--- src/rtl/lsu_pkg.sv ---
// Shared types and funct3 decode for the load/store unit.
// LSU_MISALIGN_TRAP_EN (optional define) turns misaligned half/word accesses into faults.
package lsu_pkg;

    typedef enum logic [2:0] {
        S_IDLE,
        S_LOAD,
        S_RMW_RD,
        S_WRITE,
        S_RESP
    } lsu_state_e;

    localparam logic [2:0] F3_LB  = 3'b000;
    localparam logic [2:0] F3_LH  = 3'b001;
    localparam logic [2:0] F3_LW  = 3'b010;
    localparam logic [2:0] F3_LBU = 3'b100;
    localparam logic [2:0] F3_LHU = 3'b101;
    localparam logic [2:0] F3_SB  = 3'b000;
    localparam logic [2:0] F3_SH  = 3'b001;
    localparam logic [2:0] F3_SW  = 3'b010;

    // Legal RV32I load/store encodings; everything else is faulted.
    function automatic logic f3_legal(input logic we, input logic [2:0] funct3);
        if (we)
            return (funct3 == F3_SB) || (funct3 == F3_SH) || (funct3 == F3_SW);
        else
            return (funct3 == F3_LB) || (funct3 == F3_LH) || (funct3 == F3_LW) ||
                   (funct3 == F3_LBU) || (funct3 == F3_LHU);
    endfunction

    // Halfword needs addr[0]==0, word needs addr[1:0]==0 (loads and stores share funct3[1:0]).
    function automatic logic misaligned(input logic [2:0] funct3, input logic [1:0] addr_lo);
        return ((funct3[1:0] == 2'b01) && addr_lo[0]) ||
               ((funct3[1:0] == 2'b10) && (addr_lo != 2'b00));
    endfunction

endpackage

--- src/rtl/lsu_byte_lane.sv ---
// Combinational lane-0 datapath: load extract/extend and sub-word store merge.
module lsu_byte_lane
    import lsu_pkg::*;
(
    input  logic [2:0]  funct3,
    input  logic [31:0] rdata,
    input  logic [31:0] wdata,
    output logic [31:0] load_data,
    output logic [31:0] merged
);

    // Extract the addressed byte/half from lane 0 and extend it.
    always_comb begin
        load_data = rdata;
        case (funct3)
            F3_LB:   load_data = {{24{rdata[7]}}, rdata[7:0]};
            F3_LH:   load_data = {{16{rdata[15]}}, rdata[15:0]};
            F3_LBU:  load_data = {24'd0, rdata[7:0]};
            F3_LHU:  load_data = {16'd0, rdata[15:0]};
            default: load_data = rdata;
        endcase
    end

    // Overlay the store bytes onto the word read back from memory.
    always_comb begin
        merged = wdata;
        case (funct3)
            F3_SB:   merged = {rdata[31:8], wdata[7:0]};
            F3_SH:   merged = {rdata[31:16], wdata[15:0]};
            default: merged = wdata;
        endcase
    end

endmodule

--- src/rtl/load_store_unit.sv ---
// Load/store unit between execute and data_mem. One request in flight; SB/SH are
// read-modify-write because data_mem always writes a full 4-byte word.
// Define LSU_MISALIGN_TRAP_EN to fault misaligned LH/LHU/SH/LW/SW instead of performing them.
module load_store_unit
    import lsu_pkg::*;
#(
    parameter int MEM_BYTES = 1024,
    parameter int ADDR_W    = 32
) (
    input  logic              clk,
    input  logic              rst_n,
    input  logic              req_valid,
    output logic              req_ready,
    input  logic              req_we,
    input  logic [2:0]        req_funct3,
    input  logic [ADDR_W-1:0] req_addr,
    input  logic [31:0]       req_wdata,
    output logic              rsp_valid,
    input  logic              rsp_ready,
    output logic [31:0]       rsp_rdata,
    output logic              rsp_err,
    output logic              mem_write,
    output logic              mem_read,
    output logic [ADDR_W-1:0] mem_addr,
    output logic [31:0]       mem_wdata,
    input  logic [31:0]       mem_rdata
);

    // Compare one bit wider than the address so a top-of-space address cannot wrap past the check.
    localparam logic [ADDR_W:0] MAX_ADDR = (ADDR_W+1)'(MEM_BYTES - 4);

    lsu_state_e  state;
    logic [2:0]  lat_f3;
    logic [31:0] lat_wdata;
    logic [31:0] load_data;
    logic [31:0] merged;
    logic        accept;
    logic        req_bad;

    assign req_ready = (state == S_IDLE);
    assign accept    = req_valid && req_ready;

`ifdef LSU_MISALIGN_TRAP_EN
    assign req_bad = !f3_legal(req_we, req_funct3) || ({1'b0, req_addr} > MAX_ADDR) ||
                     misaligned(req_funct3, req_addr[1:0]);
`else
    assign req_bad = !f3_legal(req_we, req_funct3) || ({1'b0, req_addr} > MAX_ADDR);
`endif

    lsu_byte_lane u_lane (
        .funct3    (lat_f3),
        .rdata     (mem_rdata),
        .wdata     (lat_wdata),
        .load_data (load_data),
        .merged    (merged)
    );

    // Request FSM; all memory and response outputs are registered here.
    always_ff @(posedge clk or negedge rst_n) begin
        if (!rst_n) begin
            state     <= S_IDLE;
            lat_f3    <= '0;
            lat_wdata <= '0;
            rsp_valid <= 1'b0;
            rsp_rdata <= '0;
            rsp_err   <= 1'b0;
            mem_write <= 1'b0;
            mem_read  <= 1'b0;
            mem_addr  <= '0;
            mem_wdata <= '0;
        end else begin
            case (state)
                S_IDLE: begin
                    if (accept) begin
                        lat_f3    <= req_funct3;
                        lat_wdata <= req_wdata;
                        mem_addr  <= req_addr;
                        if (req_bad) begin
                            state     <= S_RESP;
                            rsp_valid <= 1'b1;
                            rsp_err   <= 1'b1;
                            rsp_rdata <= '0;
                        end else if (!req_we) begin
                            state    <= S_LOAD;
                            mem_read <= 1'b1;
                        end else if (req_funct3 == F3_SW) begin
                            state     <= S_WRITE;
                            mem_write <= 1'b1;
                            mem_wdata <= req_wdata;
                        end else begin
                            state    <= S_RMW_RD;
                            mem_read <= 1'b1;
                        end
                    end
                end
                S_LOAD: begin
                    mem_read  <= 1'b0;
                    rsp_rdata <= load_data;
                    rsp_err   <= 1'b0;
                    rsp_valid <= 1'b1;
                    state     <= S_RESP;
                end
                S_RMW_RD: begin
                    mem_read  <= 1'b0;
                    mem_write <= 1'b1;
                    mem_wdata <= merged;
                    state     <= S_WRITE;
                end
                S_WRITE: begin
                    mem_write <= 1'b0;
                    mem_wdata <= '0;
                    rsp_rdata <= '0;
                    rsp_err   <= 1'b0;
                    rsp_valid <= 1'b1;
                    state     <= S_RESP;
                end
                S_RESP: begin
                    if (rsp_ready) begin
                        rsp_valid <= 1'b0;
                        rsp_rdata <= '0;
                        rsp_err   <= 1'b0;
                        state     <= S_IDLE;
                    end
                end
                default: state <= S_IDLE;
            endcase
        end
    end

endmodule
--- config.mk ---
export PLATFORM = ihp-sg13g2
export DESIGN_NAME = load_store_unit
export DESIGN_NICKNAME = d
export VERILOG_FILES = /design/src/rtl/lsu_pkg.sv /design/src/rtl/lsu_byte_lane.sv /design/src/rtl/load_store_unit.sv
export SDC_FILE = /design/constraint.sdc
export NUM_CORES = 1
export LEC_CHECK = 0
export CORE_MARGIN = 22
export CORE_UTILIZATION = 30
export DETAILED_ROUTE_END_ITERATION = 6
export DONT_BUFFER_PORTS = 1
export GPL_TIMING_DRIVEN = 1
export PLACE_DENSITY = 0.52
export SYNTH_ARGS = -nofsm -noshare
export SYNTH_HDL_FRONTEND = slang
export SYNTH_HIERARCHICAL = 1
export SYNTH_SLANG_ARGS = --single-unit
--- constraint.sdc ---
create_clock -name clk -period 3.8 [get_ports clk]
set_clock_uncertainty 0.2 [all_clocks]
set_input_delay 0.19 -clock clk [delete_from_list [all_inputs] [get_ports clk]]
set_output_delay 0.19 -clock clk [all_outputs]
set_load 0.02 [all_outputs]
==> out/results.ini <==
[clock_network]
cts_max_level=5
cts.clk_slew.worst_paths_ns=0.03
cts.sinks=138
clockRootBuffer=buf_8
insertion_delay_ns=0.37
cts_resized=0
cts_buffer_depth=3
numCtsBuffers=49
cts_tree=done

[timing]
rsz0062_at_grt=no
setup_violations=0
finalSetupTns_ns=0
fin_crit_ns=2.26
final-max-slew-violation-count=0
post-route-period-util_pct=59.4
hold_slack_ns=0.0498
clock.fmax_mhz=443
fin_ws_ns=1.54
finalHoldViolations=0
worstMarginPinSlew_ns=0.516
max_slew_margin_pct=79.4
drv_fanout=1

[grt]
grt_usage_pct=6.40
grt_first_pass_wirelength_mm=43.3
grt_pass1_vias=5421
overflow=0
grt_max_degree=128
antenna_found_initial=0

[detailed_routing]
wl_metal2_mm=15.1
firstDrtPassIters=6
drc=0
drt_iter0_markers=198
metal3_wirelength_mm=15.1
ant_nets=0
wirelength_mm=30.6
route.vias.total=4979
post_drt_wl_per_cell_um=37.9
dr_wl_metal4_um=366
viasPerCell=6.17

[cells_and_area]
diodes=0
synthToLayoutAreaGrowth_pct=26.1
instances_no_fill=807
layout-drive-gt1-share_pct=7.43
fillers=2467
fin_nets=903

[placed_design]
dpl.hpwl_mm=21.6
placed_cells=617
portBuffers=0
gp_congestion=0.596
dp_slack_ns=1.59

[floorplanning]
core_um2=40400
io_pins=205
die_x_um=246
die_y_um=246
start_util_pct=30.3
tapCellCount=0
die_area_um2=60600
core.rowCount=53

[flow_run]
maxCapViolations=0

[status]
outcome=finished with violations
violations=fanout limit

[logic_synthesis]
synthesis.area_um2=12300
syn_avg_cell_area_um2=19.6
ys_warn_count=4
ys_top_cells_by_area=dfrbpq_1 55%, mux2_1 18%, o21ai_1 6.2%, nand2_1 6.2%, a21o_1 2.0%
ys_seq_area_share_pct=55.2
synth_nets=729
synth_area_leader_cell=dfrbpq_1
ys_types=27
postSynthCellCount=625
synth-seq-cells=138
yosys.area.top_type_share_pct=55.2

[power_and_ir_drop]
power_density_nw_per_um2=307
power_uw=4740
peakVddDrop_v=0.00264
power_leakage_uw=1.68

[critical_path]
crit_fanout=8
slowest_stage=nand2_1
required_ns=3.85
start_kind=flop
arrival_ns=2.31
cp_num_buf_inv=5
crit_family=buffers and inverters
path_class=flop to flop
end_kind=flop
critPathMaxStageDelay_ns=0.29
cp_cell_sequence=nor2_1 -> nand2_1 -> inv_1 -> nand2_1 -> buf_1 -> buf_2 -> buf_2 -> buf_1 -> mux2_1

[hold_path]
hp-class=primary input to flop

-- power breakdown --
group / switching, µW / internal (µW) / total [µW]
sequential: 190 / 2240 / 2430
clock: 544 / 1250 / 1800
combinational: 205 / 298 / 503
-- layout make-up --
class | count | area, µm² | share of cell area (%)
Inverter | 40 | 218 | 1.41
Timing Repair Buffer | 180 | 2290 | 14.8
Sequential cell | 138 | 6760 | 43.8
Multi-Input combinational cell | 390 | 4620 | 29.9
Clock inverter | 10 | 54.4 | 0.352
Clock buffer | 49 | 1500 | 9.74
-- worst min-delay path, stage by stage --
cell	delay (ns)
nand4_1	0.03
a22oi_1	0.05
o21ai_1	0.21
a22oi_1	0.10
-- cell families after synthesis --
family	synth area share (%)
muxes	18.4
AOI/OAI and AO/OA	8.94
and+or+nand+nor	10.4
buffers and inverters	7.12
DFF	55.2
-- registers in the layout (all words and copies together), names as in the netlist, 3 cells and up --
name and count:
mem_wdata 32, lat_f3 3, lat_wdata 32, rsp_rdata 32
mem_addr 32, state 3
-- stage by stage --
step / cell area (µm²) / utilization [%]
floorplan: 12300 / -
global placement: 12000 / 29.6
detailed placement: 12000 / 29.6
CTS: 15300 / 37.8
global route: 15400 / 38.2
finish: 15400 / 38.2
-- cell usage after synthesis, drive strengths merged --
| master | n |
|---|---|
| a21o | 19 |
| a21oi | 6 |
| a22oi | 3 |
| and2 | 18 |
| buf | 54 |
| dfrbpq | 138 |
| dlygate4sd2 | 3 |
| inv | 40 |
| mux2 | 124 |
| nand2 | 104 |
| nand2b | 3 |
| nand3 | 3 |
| nand4 | 3 |
| nor2 | 9 |
| nor2b | 3 |
| nor3 | 4 |
| nor4 | 6 |
| o21ai | 84 |
| or3 | 1 |
-- layout by cell type, fill, tap and decap left out, drive strengths merged --
| cell type | netlist | final |
|---|---|---|
| nand2b | 3 | 3 |
| a22oi | 3 | 3 |
| buf | 54 | 121 |
| mux2 | 124 | 124 |
| nand4 | 3 | 3 |
| nor3 | 4 | 4 |
| a21oi | 6 | 6 |
| o21ai | 84 | 84 |
| inv | 40 | 50 |
| nor2 | 9 | 9 |
| nand2 | 104 | 104 |
| and2 | 18 | 18 |
| or3 | 1 | 1 |
| nor4 | 6 | 6 |
| a21o | 19 | 19 |
| nand3 | 3 | 3 |
| dfrbpq | 138 | 138 |
| nor2b | 3 | 3 |
| dlygate4sd3 | 0 | 108 |
-- final timing paths --
check | from | endpoint | slack (ns) | depth (start not counted)
max in group asynchronous | rst_n | mem_read$_DFFE_PN0P_ | 2.28 | 5
min reg2reg | lat_wdata[17]$_DFFE_PN0P_ | lat_wdata[17]$_DFFE_PN0P_ | 0.12 | 1
max reg2reg | state[0]$_DFFE_PN0P_ | lat_wdata[14]$_DFFE_PN0P_ | 1.54 | 9
min in group asynchronous | rst_n | rsp_rdata[7]$_DFFE_PN0P_ | 0.33 | 1
min | req_funct3[1] | mem_write$_DFFE_PN0P_ | 0.05 | 4
max | state[0]$_DFFE_PN0P_ | lat_wdata[14]$_DFFE_PN0P_ | 1.54 | 9
-- routing by layer --
layer   GRT usage (%)  vias up  part of all wire [%]
Metal2           14.7     2366                    50
Metal1              -     2558                     -
Metal5              0        -                     0
Metal3           11.2       55                    49
Metal4         0.0143        0                   1.2
-- what timing repair did --
item,in CTS,in global routing
hold endpoints to repair,264,0
hold buffers,108,0
setup buffers,0,0
Note: power is estimated with default switching activity, not from simulation.
